File: config.mk
export PLATFORM = asap7
export DESIGN_NAME = stepper_motor_multi_flat
export DESIGN_NICKNAME = d
export VERILOG_FILES = /design/src/rtl/stepper_motor_multi_if.sv /design/src/rtl/stepper_motor_multi.sv /design/src/flat_wrapper.sv
export SDC_FILE = /design/constraint.sdc
export NUM_CORES = 1
export LEC_CHECK = 0
export ABC_AREA = 1
export BUFFER_PORTS_ARGS = -buffer_cell BUFx3_ASAP7_75t_R
export CAP_MARGIN = 30
export CELL_PAD_IN_SITES_DETAIL_PLACEMENT = 0
export CELL_PAD_IN_SITES_GLOBAL_PLACEMENT = 1
export CORE_MARGIN = 1
export CORE_UTILIZATION = 51
export CORNER = TC
export DETAILED_ROUTE_END_ITERATION = 8
export HOLD_SLACK_MARGIN = 6.0
export PLACE_DENSITY_LB_ADDON = 0.1
export SLEW_MARGIN = 40
export SYNTH_ARGS = -nofsm -noshare
export SYNTH_HDL_FRONTEND = slang
export SYNTH_SLANG_ARGS = --single-unit
File: constraint.sdc
# times in ps, capacitances in fF
create_clock -name clk -period 820 [get_ports clk]
set_clock_uncertainty 20 [all_clocks]
set_input_delay 0 -clock clk [delete_from_list [all_inputs] [get_ports clk]]
set_output_delay 0 -clock clk [all_outputs]
set_load 10 [all_outputs]
File: src/rtl/stepper_motor_multi_if.sv
// rtl/stepper_motor_multi_if.sv - command/status bundle for stepper_motor_multi (position port under STEPPER_POSITION_EN)
`timescale 1ns/1ps
interface stepper_motor_multi_if #(
    parameter int CHANNELS  = 2,
    parameter int CNT_WIDTH = 16,
    parameter int DIV_WIDTH = 16
);
    logic [CHANNELS-1:0]           start;
    logic [CHANNELS-1:0]           stop;
    logic [CHANNELS-1:0]           dir;
    logic [CHANNELS*CNT_WIDTH-1:0] steps;
    logic [CHANNELS*DIV_WIDTH-1:0] half_period;
    logic [CHANNELS-1:0]           step_out;
    logic [CHANNELS-1:0]           dir_out;
    logic [CHANNELS-1:0]           busy;
    logic [CHANNELS-1:0]           done;
    logic [CHANNELS*CNT_WIDTH-1:0] remaining;
`ifdef STEPPER_POSITION_EN
    logic [CHANNELS*(CNT_WIDTH+8)-1:0] position;
`endif

    modport master (
        output start, stop, dir, steps, half_period,
        input  step_out, dir_out, busy, done, remaining
`ifdef STEPPER_POSITION_EN
        , input position
`endif
    );

    modport slave (
        input  start, stop, dir, steps, half_period,
        output step_out, dir_out, busy, done, remaining
`ifdef STEPPER_POSITION_EN
        , output position
`endif
    );
endinterface

File: src/rtl/stepper_motor_multi.sv
// rtl/stepper_motor_multi.sv - multi-channel stepper pulse generator; STEPPER_POSITION_EN adds signed position counters
`timescale 1ns/1ps
module stepper_motor_multi #(
    parameter int CHANNELS  = 2,
    parameter int CNT_WIDTH = 16,
    parameter int DIV_WIDTH = 16,
    parameter int DIR_SETUP = 4
) (
    input  logic                  clk,
    input  logic                  reset_n,
    stepper_motor_multi_if.slave  bus
);
    // S_NULL is the one-cycle hop a zero-step command takes before its done pulse
    typedef enum logic [2:0] {
        S_IDLE, S_SETUP, S_STEP_HI, S_STEP_LO, S_NULL, S_DONE
    } state_t;

    localparam logic [DIV_WIDTH-1:0] DIV_ONE    = DIV_WIDTH'(1);
    localparam logic [DIV_WIDTH-1:0] SETUP_LAST = DIV_WIDTH'(DIR_SETUP - 1);
    localparam logic [CNT_WIDTH-1:0] CNT_ONE    = CNT_WIDTH'(1);

    logic [CHANNELS-1:0]           step_out_v, dir_out_v, busy_v, done_v;
    logic [CHANNELS*CNT_WIDTH-1:0] remaining_v;
`ifdef STEPPER_POSITION_EN
    localparam logic signed [CNT_WIDTH+7:0] POS_ONE = (CNT_WIDTH+8)'(1);
    logic [CHANNELS*(CNT_WIDTH+8)-1:0] position_v;
`endif

    for (genvar k = 0; k < CHANNELS; k++) begin : g_ch
        state_t                state_q, state_d;
        logic                  dir_q, dir_d;
        logic [CNT_WIDTH-1:0]  rem_q, rem_d;
        logic [DIV_WIDTH-1:0]  hp_q, hp_d;
        logic [DIV_WIDTH-1:0]  div_q, div_d;
        logic [CNT_WIDTH-1:0]  steps_in;
        logic [DIV_WIDTH-1:0]  hp_in;
`ifdef STEPPER_POSITION_EN
        logic signed [CNT_WIDTH+7:0] pos_q, pos_d;
`endif

        assign steps_in = bus.steps[k*CNT_WIDTH +: CNT_WIDTH];
        assign hp_in    = bus.half_period[k*DIV_WIDTH +: DIV_WIDTH];

        always_comb begin
            state_d = state_q;
            dir_d   = dir_q;
            rem_d   = rem_q;
            hp_d    = hp_q;
            div_d   = div_q + DIV_ONE;
`ifdef STEPPER_POSITION_EN
            pos_d   = pos_q;
`endif
            // Abort beats everything, including a same-cycle step completion
            if (state_q != S_IDLE && bus.stop[k]) begin
                state_d = S_IDLE;
                div_d   = '0;
            end else begin
                case (state_q)
                    S_IDLE: begin
                        div_d = '0;
                        if (bus.start[k] && !bus.stop[k]) begin
                            dir_d   = bus.dir[k];
                            rem_d   = steps_in;
                            hp_d    = (hp_in == '0) ? DIV_ONE : hp_in;
                            state_d = (steps_in == '0) ? S_NULL : S_SETUP;
                        end
                    end
                    S_SETUP: begin
                        if (div_q == SETUP_LAST) begin
                            div_d   = '0;
                            state_d = S_STEP_HI;
                        end
                    end
                    S_STEP_HI: begin
                        if (div_q == hp_q - DIV_ONE) begin
                            div_d   = '0;
                            state_d = S_STEP_LO;
                        end
                    end
                    S_STEP_LO: begin
                        if (div_q == hp_q - DIV_ONE) begin
                            div_d   = '0;
                            rem_d   = rem_q - CNT_ONE;
                            state_d = (rem_q == CNT_ONE) ? S_DONE : S_STEP_HI;
`ifdef STEPPER_POSITION_EN
                            pos_d   = dir_q ? (pos_q + POS_ONE) : (pos_q - POS_ONE);
`endif
                        end
                    end
                    S_NULL: begin
                        div_d   = '0;
                        state_d = S_DONE;
                    end
                    S_DONE: begin
                        div_d   = '0;
                        state_d = S_IDLE;
                    end
                    default: begin
                        div_d   = '0;
                        state_d = S_IDLE;
                    end
                endcase
            end
        end

        always_ff @(posedge clk or negedge reset_n) begin
            if (!reset_n) begin
                state_q <= S_IDLE;
                dir_q   <= 1'b0;
                rem_q   <= '0;
                hp_q    <= '0;
                div_q   <= '0;
`ifdef STEPPER_POSITION_EN
                pos_q   <= '0;
`endif
            end else begin
                state_q <= state_d;
                dir_q   <= dir_d;
                rem_q   <= rem_d;
                hp_q    <= hp_d;
                div_q   <= div_d;
`ifdef STEPPER_POSITION_EN
                pos_q   <= pos_d;
`endif
            end
        end

        assign step_out_v[k] = (state_q == S_STEP_HI);
        assign dir_out_v[k]  = dir_q;
        assign busy_v[k]     = (state_q == S_SETUP) || (state_q == S_STEP_HI) ||
                               (state_q == S_STEP_LO);
        assign done_v[k]     = (state_q == S_DONE);
        assign remaining_v[k*CNT_WIDTH +: CNT_WIDTH] = rem_q;
`ifdef STEPPER_POSITION_EN
        assign position_v[k*(CNT_WIDTH+8) +: (CNT_WIDTH+8)] = pos_q;
`endif
    end

    assign bus.step_out  = step_out_v;
    assign bus.dir_out   = dir_out_v;
    assign bus.busy      = busy_v;
    assign bus.done      = done_v;
    assign bus.remaining = remaining_v;
`ifdef STEPPER_POSITION_EN
    assign bus.position  = position_v;
`endif
endmodule
File: src/flat_wrapper.sv
// flat-port wrapper written by rule: the top's interface ports become plain ports
module stepper_motor_multi_flat 
#(
    parameter int CHANNELS  = 2,
    parameter int CNT_WIDTH = 16,
    parameter int DIV_WIDTH = 16,
    parameter int DIR_SETUP = 4
)
  (clk, reset_n, bus_start, bus_stop, bus_dir, bus_steps, bus_half_period, bus_step_out, bus_dir_out, bus_busy, bus_done, bus_remaining);
  stepper_motor_multi_if #(.CHANNELS(CHANNELS), .CNT_WIDTH(CNT_WIDTH), .DIV_WIDTH(DIV_WIDTH)) bus_i ();
  input  logic clk;
  input  logic reset_n;
  input wire logic [$bits(bus_i.start)-1:0] bus_start;
  input wire logic [$bits(bus_i.stop)-1:0] bus_stop;
  input wire logic [$bits(bus_i.dir)-1:0] bus_dir;
  input wire logic [$bits(bus_i.steps)-1:0] bus_steps;
  input wire logic [$bits(bus_i.half_period)-1:0] bus_half_period;
  output wire logic [$bits(bus_i.step_out)-1:0] bus_step_out;
  output wire logic [$bits(bus_i.dir_out)-1:0] bus_dir_out;
  output wire logic [$bits(bus_i.busy)-1:0] bus_busy;
  output wire logic [$bits(bus_i.done)-1:0] bus_done;
  output wire logic [$bits(bus_i.remaining)-1:0] bus_remaining;
  assign bus_i.start = bus_start;
  assign bus_i.stop = bus_stop;
  assign bus_i.dir = bus_dir;
  assign bus_i.steps = bus_steps;
  assign bus_i.half_period = bus_half_period;
  assign bus_step_out = bus_i.step_out;
  assign bus_dir_out = bus_i.dir_out;
  assign bus_busy = bus_i.busy;
  assign bus_done = bus_i.done;
  assign bus_remaining = bus_i.remaining;
  stepper_motor_multi #(.CHANNELS(CHANNELS), .CNT_WIDTH(CNT_WIDTH), .DIV_WIDTH(DIV_WIDTH), .DIR_SETUP(DIR_SETUP)) u_core (.clk(clk), .reset_n(reset_n), .bus(bus_i));
endmodule
* Word-level counts from Yosys, hierarchy flattened
Index checks and enable logic that the tools add are counted.
** Cells by class
- $add $sub $neg :: 6
- Bitwise operators :: 2
- Equal/unequal tests :: 28
- Reduce and logical (&&, ||, !) cells :: 28
- Mux-type cells :: 32
** Operator list (number)
- $mux W16 :: 12
- $pmux W16 S2 :: 4
- $logic_not A16 Y1 :: 4
- $sub A16 B1 Y16 const B :: 4
- $mux W3 :: 14
- $add A16 B1 Y16 const B :: 2
- $eq A16 B1 Y1 const B :: 2
- $eq A16 B16 Y1 :: 2
- $eq A16 B2 Y1 const B :: 2
- $pmux W3 S5 :: 2
- $ne A3 B1 Y1 const B :: 8
- $reduce_and A4 Y1 :: 4
- $eq A3 B2 Y1 const B :: 4
- $eq A3 B3 Y1 const B :: 4
- $ne A2 B1 Y1 const B :: 4
- $eq A3 B1 Y1 const B :: 2
- $logic_not A3 Y1 :: 2
- $reduce_and A3 Y1 :: 2
- $reduce_bool A3 Y1 :: 2
- $logic_and A1 B1 Y1 :: 4
- $logic_or A1 B1 Y1 :: 4
- $reduce_bool A2 Y1 :: 2
- $reduce_or A2 Y1 :: 2
- $logic_not A1 Y1 :: 2
- $not A1 Y1 :: 2
** Word-level totals
- Register bits after elaboration :: 104
- Output and inout port bits :: 40

* Depth between registers and ports, before layout
Gate-level depths: netlist (run 1).
- Depth after elaboration :: 5
- Mapped depth :: 17

* Least setup slack after synthesis (run 1)
OpenSTA, ideal clock, no wires.
- Path kind :: flip-flop to flip-flop
- Start point :: register u_core.g_ch[0].hp_q[4]
- End point :: register u_core.g_ch[0].rem_q[10]
- Period minus slack after synthesis :: 454.1 ps
- Buffers on the path :: 1
- Arrival :: 405.5 ps
- Required time :: 771.4 ps
- Stages on the path, launching flop included :: 15
- Slack :: 365.9 ps
- Cell sequence :: DFFASRHQNx1 NAND2x1 NOR2x1 NAND2x2 INVx4 NAND2x2 NAND2x1 XOR2x2 NOR2x1 NAND2x1 OAI21x1 NAND2x2 NOR2x2 BUFx4f OAI21x1
** Between the ends
- Word-level cells in the longest chain between the ends :: 4
** Ends and longest elaborated chain
- start, declared :: line stepper_motor_multi.sv:33 : logic [DIV_WIDTH-1:0] hp_q, hp_d;
- start signal, assigned :: line stepper_motor_multi.sv:120 : hp_q <= hp_d;
- $sub A16 B1 Y16 :: line stepper_motor_multi.sv:81 : if (div_q == hp_q - DIV_ONE) begin
- $eq A16 B16 Y1 :: line stepper_motor_multi.sv:81
- $ne A2 B1 Y1 (no line)
- $reduce_and A4 Y1 (no line)
- end signal, assigned :: line stepper_motor_multi.sv:119 : rem_q <= rem_d;
- end, declared :: line stepper_motor_multi.sv:32 : logic [CNT_WIDTH-1:0] rem_q, rem_d;
Every way passes these cells.
A chain may end at the register's enable or synchronous reset.

* Worst setup path after layout (run 1)
- Start point :: register u_core.g_ch[1].hp_q[4]
- End point :: register u_core.g_ch[1].rem_q[4]
** Between the ends
- Word-level cells in the longest chain between the ends :: 4
** Ends and longest elaborated chain (line)
- start, declared :: stepper_motor_multi.sv:33
- start signal, assigned :: stepper_motor_multi.sv:120
- $sub A16 B1 Y16 :: stepper_motor_multi.sv:81
- $eq A16 B16 Y1 :: stepper_motor_multi.sv:81
- $ne A2 B1 Y1 (no line)
- $reduce_and A4 Y1 (no line)
- end signal, assigned :: stepper_motor_multi.sv:119
- end, declared :: stepper_motor_multi.sv:32
Every way passes these cells.

==> flow_metrics.tcl, run 1 <==
set metrics [dict create \
    cts_tree "built" \
    ioPinCount 112 \
    first_pass_iters 4 \
    grt_pass1_wl_um 3980 \
    grt_pass1_vias 8707 \
    place_ws_ps 270 \
    total_power_w 0.00109 \
    vias_per_cell 6.12 \
    ir_drop_uv 3240 \
    clk_latency_ps 68 \
    end_kind "flop" \
    fp.dieW_um 17.2 \
    grt_overflow 0 \
    top_layer "M5" \
    yosysUniqueCellTypes 35 \
    max_freq_ghz 1.74 \
    dieHeight_um 17.2 \
    tightest_slew_ps 174 \
    slew_headroom 0.456 \
    ant_nets 0 \
    drtIter0Drc 91 \
    dieArea_sq_um 297 \
    worstPathCellList "NAND2x1 -> NOR2x1 -> NAND3x1 -> NOR2x1 -> AOI21x1 -> NAND2x1 -> INVx1 -> NOR2x1 -> NAND3x1 -> AOI21x1 -> NAND2x1 -> BUFx3 -> NAND2x1 -> OAI21x1 -> BUFx2" \
    track_usage 0.0982 \
    hold_path_class "input port to flop" \
    clkTransAtPathRegs_ps 34 \
    p_leak_nw 116 \
    report.final.slew_viol_count 0 \
    synthXorXnorAreaFrac 0.0746 \
    clk_path_buf_depth 2 \
    wl_m4_um 185 \
    maxCapViolCount 0 \
    path_common_cell "NAND2x1" \
    timing.hold.ws_ps 9.84 \
    area_growth_pct 35.4 \
    final_cell_mix "BUFx2 (334), INVx1 (129), NAND2x1 (129)" \
    route.detailed.drc 0 \
    worst-path-buf-inv 3 \
    setup_viol 0 \
    arrival_ps 605 \
    synth-compound-area-share 0.180 \
    syn_area_sq_um 118 \
    rsz0062_at_grt "false" \
    drive_above_1_share 0.402 \
    grt_start_max_net_pins 75 \
    cpPeakStageDelay_ps 90 \
    crit_fanout 18 \
    place_congestion 0.567 \
    wl_per_cell_um 1.60 \
    critPathRequiredTime_ps 851 \
    worst_path_max_delay_cell "NAND2x1" \
    cts_root_buf "BUFx4" \
    num-nets-final 1548 \
    vias 9752 \
    m3_length_um 1250 \
    start_util 0.516 \
    layout_commonest_cell "BUFx2" \
    crit_family "simple AND/OR/NAND/NOR gates" \
    rows 56 \
    synth_comb_area_leader "simple AND/OR/NAND/NOR gates" \
    power_density_nw_per_um2 6760 \
    cts.sinks 104 \
    cp-start-kind "flop" \
    m2Wirelength_um 1060 \
    layout_min_cycle_time_ps 574 \
    io_buffers 111 \
    core_area_sq_um 229 \
    synth_fa_ha_area_frac 0 \
    syn_area_per_cell_sq_um 0.126 \
    cts_buffers 9 \
    hpwl_um 1690 \
    synth-simple-area-share 0.340 \
    critPathKind "flop to flop" \
    outcome "complete, no violations" \
    synth_seq_cells 104 \
    drt_wl_total_um 2540 \
    h-tree-depth 3 \
    fin_util 0.699 \
    finalCritPeriodShare 0.700 \
    ys_seq_area_frac 0.333 \
    diodes 0 \
    yosys_warnings 1 \
    cts_setup_buffers 0 \
    worst_slack_ps 246 \
    syn_inst 939 \
    setup_tns_ps 0 \
    hold_viol_final 0 \
]
[cell type report]
class / count / area, sq um
Sequential cell: 104 / 39.4
Inverter: 130 / 5.73
Clock buffer: 11 / 1.27
Multi-Input combinational cell: 676 / 70.5
Tap cell: 112 / 3.27
Fill cell: 1247 / 69.0
Tie cell: 104 / 4.55
Clock inverter: 5 / 0.671
Timing Repair Buffer: 451 / 35.1
[synth_stat cells, drive strengths merged]
cell type,n,area (sq um)
OR5,6,0.700
OA22,1,0.146
OR2,2,0.175
TIEHI,1,0.0437
AOI21,30,3.50
AO21,79,6.91
XNOR2,14,2.25
DFFASRHQN,104,39.4
OR4,14,1.43
OAI22,4,0.583
OR3,8,0.700
BUF,28,2.80
OAI21,64,7.46
AND2,31,2.71
NOR3,9,1.44
OA21,18,1.84
INV,130,5.73
NAND3,14,2.25
AND4,8,0.816
AND3,43,3.76
AOI211,1,0.175
AND5,7,0.816
AO22,3,0.394
XOR2,41,6.59
NAND2,138,12.6
NOR2,139,12.9
AOI22,2,0.292
[worst reg2reg max path, stage delays in order (launching register included)]
cell,delay (ps)
DFFASRHQNx1,83
NAND2x1,41
NOR2x1,25
NAND3x1,28
NOR2x1,19
AOI21x1,25
NAND2x1,19
INVx1,14
NOR2x1,13
NAND3x1,28
AOI21x1,23
NAND2x1,90
BUFx3,70
NAND2x1,25
OAI21x1,11
BUFx2,22
[state kept, by name, summed over array words and instances (netlist names)]
signal,cells
u_core.g_ch.hp_q,32
u_core.g_ch.state_q,6
u_core.g_ch.dir_q,2
u_core.g_ch.rem_q,32
u_core.g_ch.div_q,32
[through the flow]
| stage | instance area [sq um] | cells |
|---|---|---|
| 2_1_floorplan | 123 | 1042 |
| 3_3_place_gp | 133 | 1241 |
| 3_5_place_dp | 133 | 1241 |
| 4_1_cts | 154 | 1511 |
| 5_1_grt | 160 | 1593 |
| 6_report | 160 | 1593 |
[kinds of logic (layout without fill, tap and decap cells)]
family / Yosys count / count (layout)
and+or+nand+nor: 419 / 419
AOI/OAI and AO/OA: 202 / 202
buffers and inverters: 158 / 597
DFF: 104 / 104
xor gates and xnor gates: 55 / 55
other: 1 / 104
[layer usage]
layer | track usage | vias up
M7 | 0 | -
M6 | 0 | 0
M5 | 0.0184 | 0
M4 | 0.0197 | 45
M3 | 0.196 | 425
M2 | 0.245 | 5281
M1 | - | 4001
[power breakdown]
| part | internal [W] | leakage (nW) | switching (W) |
|---|---|---|---|
| clock | 0.0000315 | 2.10 | 0.0000538 |
| combinational | 0.000299 | 97.6 | 0.000426 |
| sequential | 0.000199 | 16.7 | 0.0000754 |
[worst paths after layout]
path	startpoint	to	slack (ps)	cells after the start
min in group asynchronous	reset_n	u_core.g_ch[1].rem_q[11]$_DFFE_PN0P_	23	8
max in group asynchronous	reset_n	u_core.g_ch[1].rem_q[13]$_DFFE_PN0P_	652	10
max	u_core.g_ch[1].hp_q[4]$_DFFE_PN0P_	u_core.g_ch[1].rem_q[4]$_DFFE_PN0P_	246	15
min reg2reg	u_core.g_ch[0].rem_q[2]$_DFFE_PN0P_	u_core.g_ch[0].rem_q[2]$_DFFE_PN0P_	39	1
max reg2reg	u_core.g_ch[1].hp_q[4]$_DFFE_PN0P_	u_core.g_ch[1].rem_q[4]$_DFFE_PN0P_	246	15
min	bus_steps[18]	u_core.g_ch[1].rem_q[2]$_DFFE_PN0P_	10	8
[repair_timing]
item,4_1_cts,5_1_grt
hold buffers,254,80
hold endpoints to repair,121,53
resized for setup,0,0
Power figures use the tool's default switching activity.
==> inputs of run 2 (changes only) <==
- CORE_UTILIZATION: 51 -> 47
- clock period: 820 -> 557 ps (I/O delays scaled with it)
==> run 2 against run 1 <==
Against the previous run:
- sequential share of layout area down 0.35 points
- combinational power up 52%
- via count up 0.69%
==> flow_metrics.tcl, run 2 (synthesized netlist as in run 1, its figures left out) <==
set metrics [dict create \
    drtIter0Drc 123 \
    hold_path_class "input port to async pin" \
    cts_root_buf "BUFx4" \
    place_ws_ps 55.7 \
    max_freq_ghz 1.92 \
    route.detailed.drc 0 \
    first_pass_iters 4 \
    worst-path-buf-inv 3 \
    ioPinCount 112 \
    cts_buffers 9 \
    core_area_sq_um 248 \
    p_leak_nw 119 \
    crit_family "simple AND/OR/NAND/NOR gates" \
    power.switching_w 0.000828 \
    fp.dieW_um 17.9 \
    rows 58 \
    cpPeakStageDelay_ps 94 \
    power_density_nw_per_um2 9990 \
    wl_per_cell_um 1.59 \
    grt_overflow 0 \
    critPathRequiredTime_ps 587 \
    intPower_w 0.000797 \
    reg.largest.list "u_core.g_ch.div_q: 32 flops, u_core.g_ch.hp_q: 32 flops, u_core.g_ch.rem_q: 32 flops" \
    ant_nets 0 \
    cts_tree "built" \
    worst_slack_ps 37.4 \
    worst_path_max_delay_cell "DFFASRHQNx1" \
    layout_commonest_cell "BUFx2" \
    h-tree-depth 3 \
    vias 9819 \
    cts_resized 0 \
    crit_fanout 14 \
    pwr-share-comb 0.677 \
    area_growth_pct 37.4 \
    maxCapViolCount 0 \
    track_usage 0.0942 \
    io_buffers 111 \
    layout_min_cycle_time_ps 520 \
    hpwl_um 1740 \
    cts_setup_buffers 0 \
    clkTransAtPathRegs_ps 33 \
    dieHeight_um 17.9 \
    dieArea_sq_um 320 \
    cts_hold_buf 258 \
    clk_latency_ps 70 \
    drt_wl_total_um 2580 \
    worstPathCellList "NAND2x2 -> NOR2x2 -> NAND2x2 -> INVx4 -> NAND2x1 -> NAND2x1 -> XOR2x1 -> NOR2x1 -> NAND2x1 -> OAI21x1 -> NAND2x2 -> NOR2x2 -> BUFx6f -> NAND2x1 -> BUFx2 -> OAI21x1" \
    vias_per_cell 6.03 \
    finalCritPeriodShare 0.933 \
    grt_pass1_wl_um 4080 \
    rsz0062_at_grt "false" \
    grt_start_max_net_pins 60 \
    hold_viol_final 0 \
    cp-start-kind "flop" \
    arrival_ps 549 \
    drive_above_1_share 0.415 \
    clk_path_buf_depth 2 \
    grt_pass1_vias 8932 \
    switching_share 0.510 \
    clkPwrFrac 0.074 \
    slew_headroom 0.480 \
    num-nets-final 1579 \
    final_cell_mix "BUFx2 (361), INVx1 (129), NAND2x1 (129)" \
    path_common_cell "NAND2x1" \
    setup_tns_ps 0 \
    end_kind "flop" \
    critPathKind "flop to flop" \
    fillers 1406 \
    fin_util 0.657 \
    diodes 0 \
    outcome "complete, no violations" \
    tightest_slew_ps 167 \
    timing.hold.ws_ps 9.29 \
    ir_drop_uv 4660 \
    report.final.slew_viol_count 0 \
    place_congestion 0.537 \
    seq_power_share 0.249 \
    cts.sinks 104 \
    start_util 0.478 \
    setup_viol 0 \
]
[run 2: cell types whose count changed in the layout (fill, tap and decap cells not counted)]
cell,previous run,this run
BUFx16f,2,0
BUFx2,334,361
BUFx3,114,116
BUFx4,10,9
BUFx6f,0,5
BUFx8,2,0
CKINVDCx6p67,0,1
INVx3,1,3
INVx4,3,2
[run 2: final cells by class]
cell class                      count  area (sq um)  share of cell area
Inverter                          130          5.73              0.0352
Timing Repair Buffer              482          37.2               0.229
Clock buffer                        9         0.919             0.00564
Clock inverter                      7          1.08             0.00663
Multi-Input combinational cell    676          70.5               0.433
Sequential cell                   104          39.4               0.242
Tie cell                          104          4.55              0.0280
Tap cell                          116          3.38              0.0208
[run 2: worst min-delay path: stages]
cell	delay, ps
BUFx2	13
BUFx2	15
BUFx2	15
BUFx2	15
BUFx2	15
BUFx3	15
BUFx2	18
BUFx6f	27
[run 2: path summary, 6_finish.rpt]
path	to	start	slack [ps]	depth (start not counted)
hold reg to reg	u_core.g_ch[0].rem_q[9]$_DFFE_PN0P_	u_core.g_ch[0].rem_q[9]$_DFFE_PN0P_	40	1
setup / recovery	u_core.g_ch[0].rem_q[0]$_DFFE_PN0P_	u_core.g_ch[0].hp_q[1]$_DFFE_PN0P_	37	16
max in group asynchronous	u_core.g_ch[1].rem_q[9]$_DFFE_PN0P_	reset_n	445	8
setup reg to reg	u_core.g_ch[0].rem_q[0]$_DFFE_PN0P_	u_core.g_ch[0].hp_q[1]$_DFFE_PN0P_	37	16
hold / removal	u_core.g_ch[0].dir_q$_DFFE_PN0P_	reset_n	9	8
min in group clk	u_core.g_ch[1].hp_q[0]$_DFFE_PN0P_	bus_half_period[16]	10	8
[run 2: power by group through the flow]
stage               sequential [W]  clock, W  combinational, W
detailed placement        0.000412         0          0.000956
floorplan                 0.000390         0          0.000858
global placement          0.000412         0          0.000952
CTS                       0.000405  0.000122           0.00108
global route              0.000414  0.000129           0.00115
finish                    0.000405  0.000120           0.00110
[run 2: metal layers]
metal | vias up | wire length, um | share of wire | GRT usage
M4 | 52 | 183 | 0.071 | 0.0209
M3 | 404 | 1290 | 0.50 | 0.189
M6 | 0 | 0 | 0 | 0
M7 | - | 0 | 0 | 0
M1 | 4061 | - | - | -
M2 | 5302 | 1070 | 0.41 | 0.232
M5 | 0 | 43 | 0.017 | 0.0177
[run 2: through the flow]
stage	std cells	total power (W)	instance area (sq um)
2_1_floorplan	1042	0.00125	123
3_3_place_gp	1248	0.00136	134
3_5_place_dp	1248	0.00137	134
4_1_cts	1522	0.00160	155
5_1_grt	1628	0.00169	163
6_report	1628	0.00163	163
==> inputs of run 3 (changes only) <==
- CORE_UTILIZATION: 47 -> 30
==> run 3 against run 2 <==
Against the previous run:
- global-route usage shrank 2.2 points
- non-clock buffer count grew 23
- design area up 1.7%
- cell count grew 3.3%
- clock power up 13%
- flip-flop and latch count stayed put
- sequential share of layout area shrank 0.41 points
- hold slack better by 1.3 ps
- count of clock-buffer cells in the layout increased by 4
- register-to-register slack got worse by 13 ps
- sequential power barely moved
- via count decreased by 0.31%
- critical path type unchanged
- highest routed layer unchanged
==> flow_metrics.tcl, run 3 (synthesized netlist as in run 1, its figures left out) <==
set metrics [dict create \
    num-nets-final 1602 \
    post_dp_cell_area_sq_um 136 \
    total_power_w 0.00165 \
    hold_path_class "input port to flop" \
    layout_commonest_cell "BUFx2" \
    track_usage 0.0719 \
    grt_start_max_net_pins 44 \
    cts_setup_buffers 0 \
    diodes 0 \
    critPathRequiredTime_ps 592 \
    vias 9789 \
    drive_above_1_share 0.423 \
    clkTransAtPathRegs_ps 33 \
    crit_fanout 11 \
    dieArea_sq_um 478 \
    drtIter0Drc 154 \
    setup_viol 0 \
    wl_per_cell_um 1.72 \
    slew_headroom 0.465 \
    clk_latency_ps 71 \
    first_pass_iters 4 \
    clk_path_buf_depth 2 \
    grt_pass1_wl_um 4450 \
    drt_wl_total_um 2890 \
    start_util 0.303 \
    dieHeight_um 21.9 \
    hold_viol_final 0 \
    cts_root_buf "BUFx4" \
    rsz0062_at_grt "false" \
    place_congestion 0.536 \
    critPathKind "flop to flop" \
    r2r_cells 17 \
    fp.dieW_um 21.9 \
    r2r_slack_ps 24 \
    rows 73 \
    p_leak_nw 121 \
    end_kind "flop" \
    cts_buffers 9 \
    timing.rr.start "u_core.g_ch[0].hp_q[4]$_DFFE_PN0P_" \
    arrival_ps 567 \
    maxCapViolCount 0 \
    report.final.slew_viol_count 0 \
    route.detailed.drc 0 \
    layout_min_cycle_time_ps 533 \
    vias_per_cell 5.82 \
    core_area_sq_um 391 \
    ant_nets 0 \
    cts.sinks 104 \
    setup_tns_ps 0 \
    outcome "complete, no violations" \
    final_cell_mix "BUFx2 (382), INVx1 (129), NAND2x1 (129)" \
    crit_path_end "u_core.g_ch[0].rem_q[5]$_DFFE_PN0P_" \
    power_density_nw_per_um2 9970 \
    reg.largest.list "u_core.g_ch.div_q: 32 flops, u_core.g_ch.hp_q: 32 flops, u_core.g_ch.rem_q: 32 flops" \
    ioPinCount 112 \
    finalInstanceArea_sq_um 166 \
    cp-start-kind "flop" \
    rr_endpoint "u_core.g_ch[0].rem_q[5]$_DFFE_PN0P_" \
    grt_overflow 0 \
    hpwl_um 2050 \
    ir_drop_uv 3120 \
    h-tree-depth 3 \
    grt_pass1_vias 9068 \
    cts_tree "built" \
    max_freq_ghz 1.88 \
    area_growth_pct 39.7 \
    startpoint "u_core.g_ch[0].hp_q[4]$_DFFE_PN0P_" \
    tightest_slew_ps 171 \
    io_buffers 111 \
    finalCritPeriodShare 0.956 \
]
## run 3: cell types whose count changed in the layout (fill, tap and decap cells not counted), sizes merged
cell     previous run  this run
INV               135       133
CKINVDC             2         0
BUF               491       518
## run 3: how the worst min path moves through the flow
stage | start | endpoint | cells past startpoint
after floorplan | reset_n | u_core.g_ch[0].dir_q$_DFFE_PN0P_ | 0
after global routing | bus_half_period[14] | u_core.g_ch[0].hp_q[14]$_DFFE_PN0P_ | 7
after detailed placement | reset_n | u_core.g_ch[1].rem_q[13]$_DFFE_PN0P_ | 1
final | bus_half_period[14] | u_core.g_ch[0].hp_q[14]$_DFFE_PN0P_ | 7
after CTS | bus_steps[15] | u_core.g_ch[0].rem_q[15]$_DFFE_PN0P_ | 5
after global placement | bus_dir[0] | u_core.g_ch[0].dir_q$_DFFE_PN0P_ | 2
## run 3: report_power, final
part | switching, W | total [W] | internal, W
Clock | 0.0000789 | 0.000136 | 0.0000576
Combinational | 0.000637 | 0.00111 | 0.000473
Sequential | 0.000110 | 0.000403 | 0.000293
Total | 0.000826 | 0.00165 | 0.000824
## run 3: repair_timing
item,4_1_cts,5_1_grt
hold endpoints to repair,206,50
hold buffers,261,121
gates resized for setup,0,0
setup endpoints to repair,0,0
## run 3: area by class of cell
class | instances | area [sq um]
Sequential cell | 104 | 39.4
Fill cell | 2077 | 225
Clock buffer | 13 | 1.65
Inverter | 130 | 5.73
Timing Repair Buffer | 505 | 39.2
Multi-Input combinational cell | 676 | 70.5
Clock inverter | 3 | 0.262
Tap cell | 146 | 4.26
Tie cell | 104 | 4.55
## run 3: layer usage
metal	track usage	wire, um	up-vias
M2	0.176	1310	5298
M6	0	0	0
M7	0	0	-
M3	0.142	1380	313
M1	-	-	4107
M5	0.0180	70	0
M4	0.0149	129	71
## run 3: stage by stage
step	setup slack [ps]	util	hold WS (ps)	std cells
after floorplan	103	-	-41.2	1042
after global placement	62.0	0.346	3.30	1281
after detailed placement	55.6	0.348	-9.26	1283
after CTS	22.8	0.401	-41.6	1560
after global routing	4.70	0.424	6.63	1681
final	24.3	0.424	10.6	1681
## run 3: critical path: stages, from the launching register on
cell and delay [ps]:
DFFASRHQNx1 86, NAND2x1 47, NOR2x1 37, NAND2x2 33, INVx4 15, NAND2x2 17
NAND2x1 16, XOR2x2 30, NOR2x1 11, NAND2x1 15, OAI21x1 29, NAND2x2 19
NOR2x2 34, BUFx3 42, NAND2x1 12, BUFx2 21, OAI21x1 7, BUFx2 21
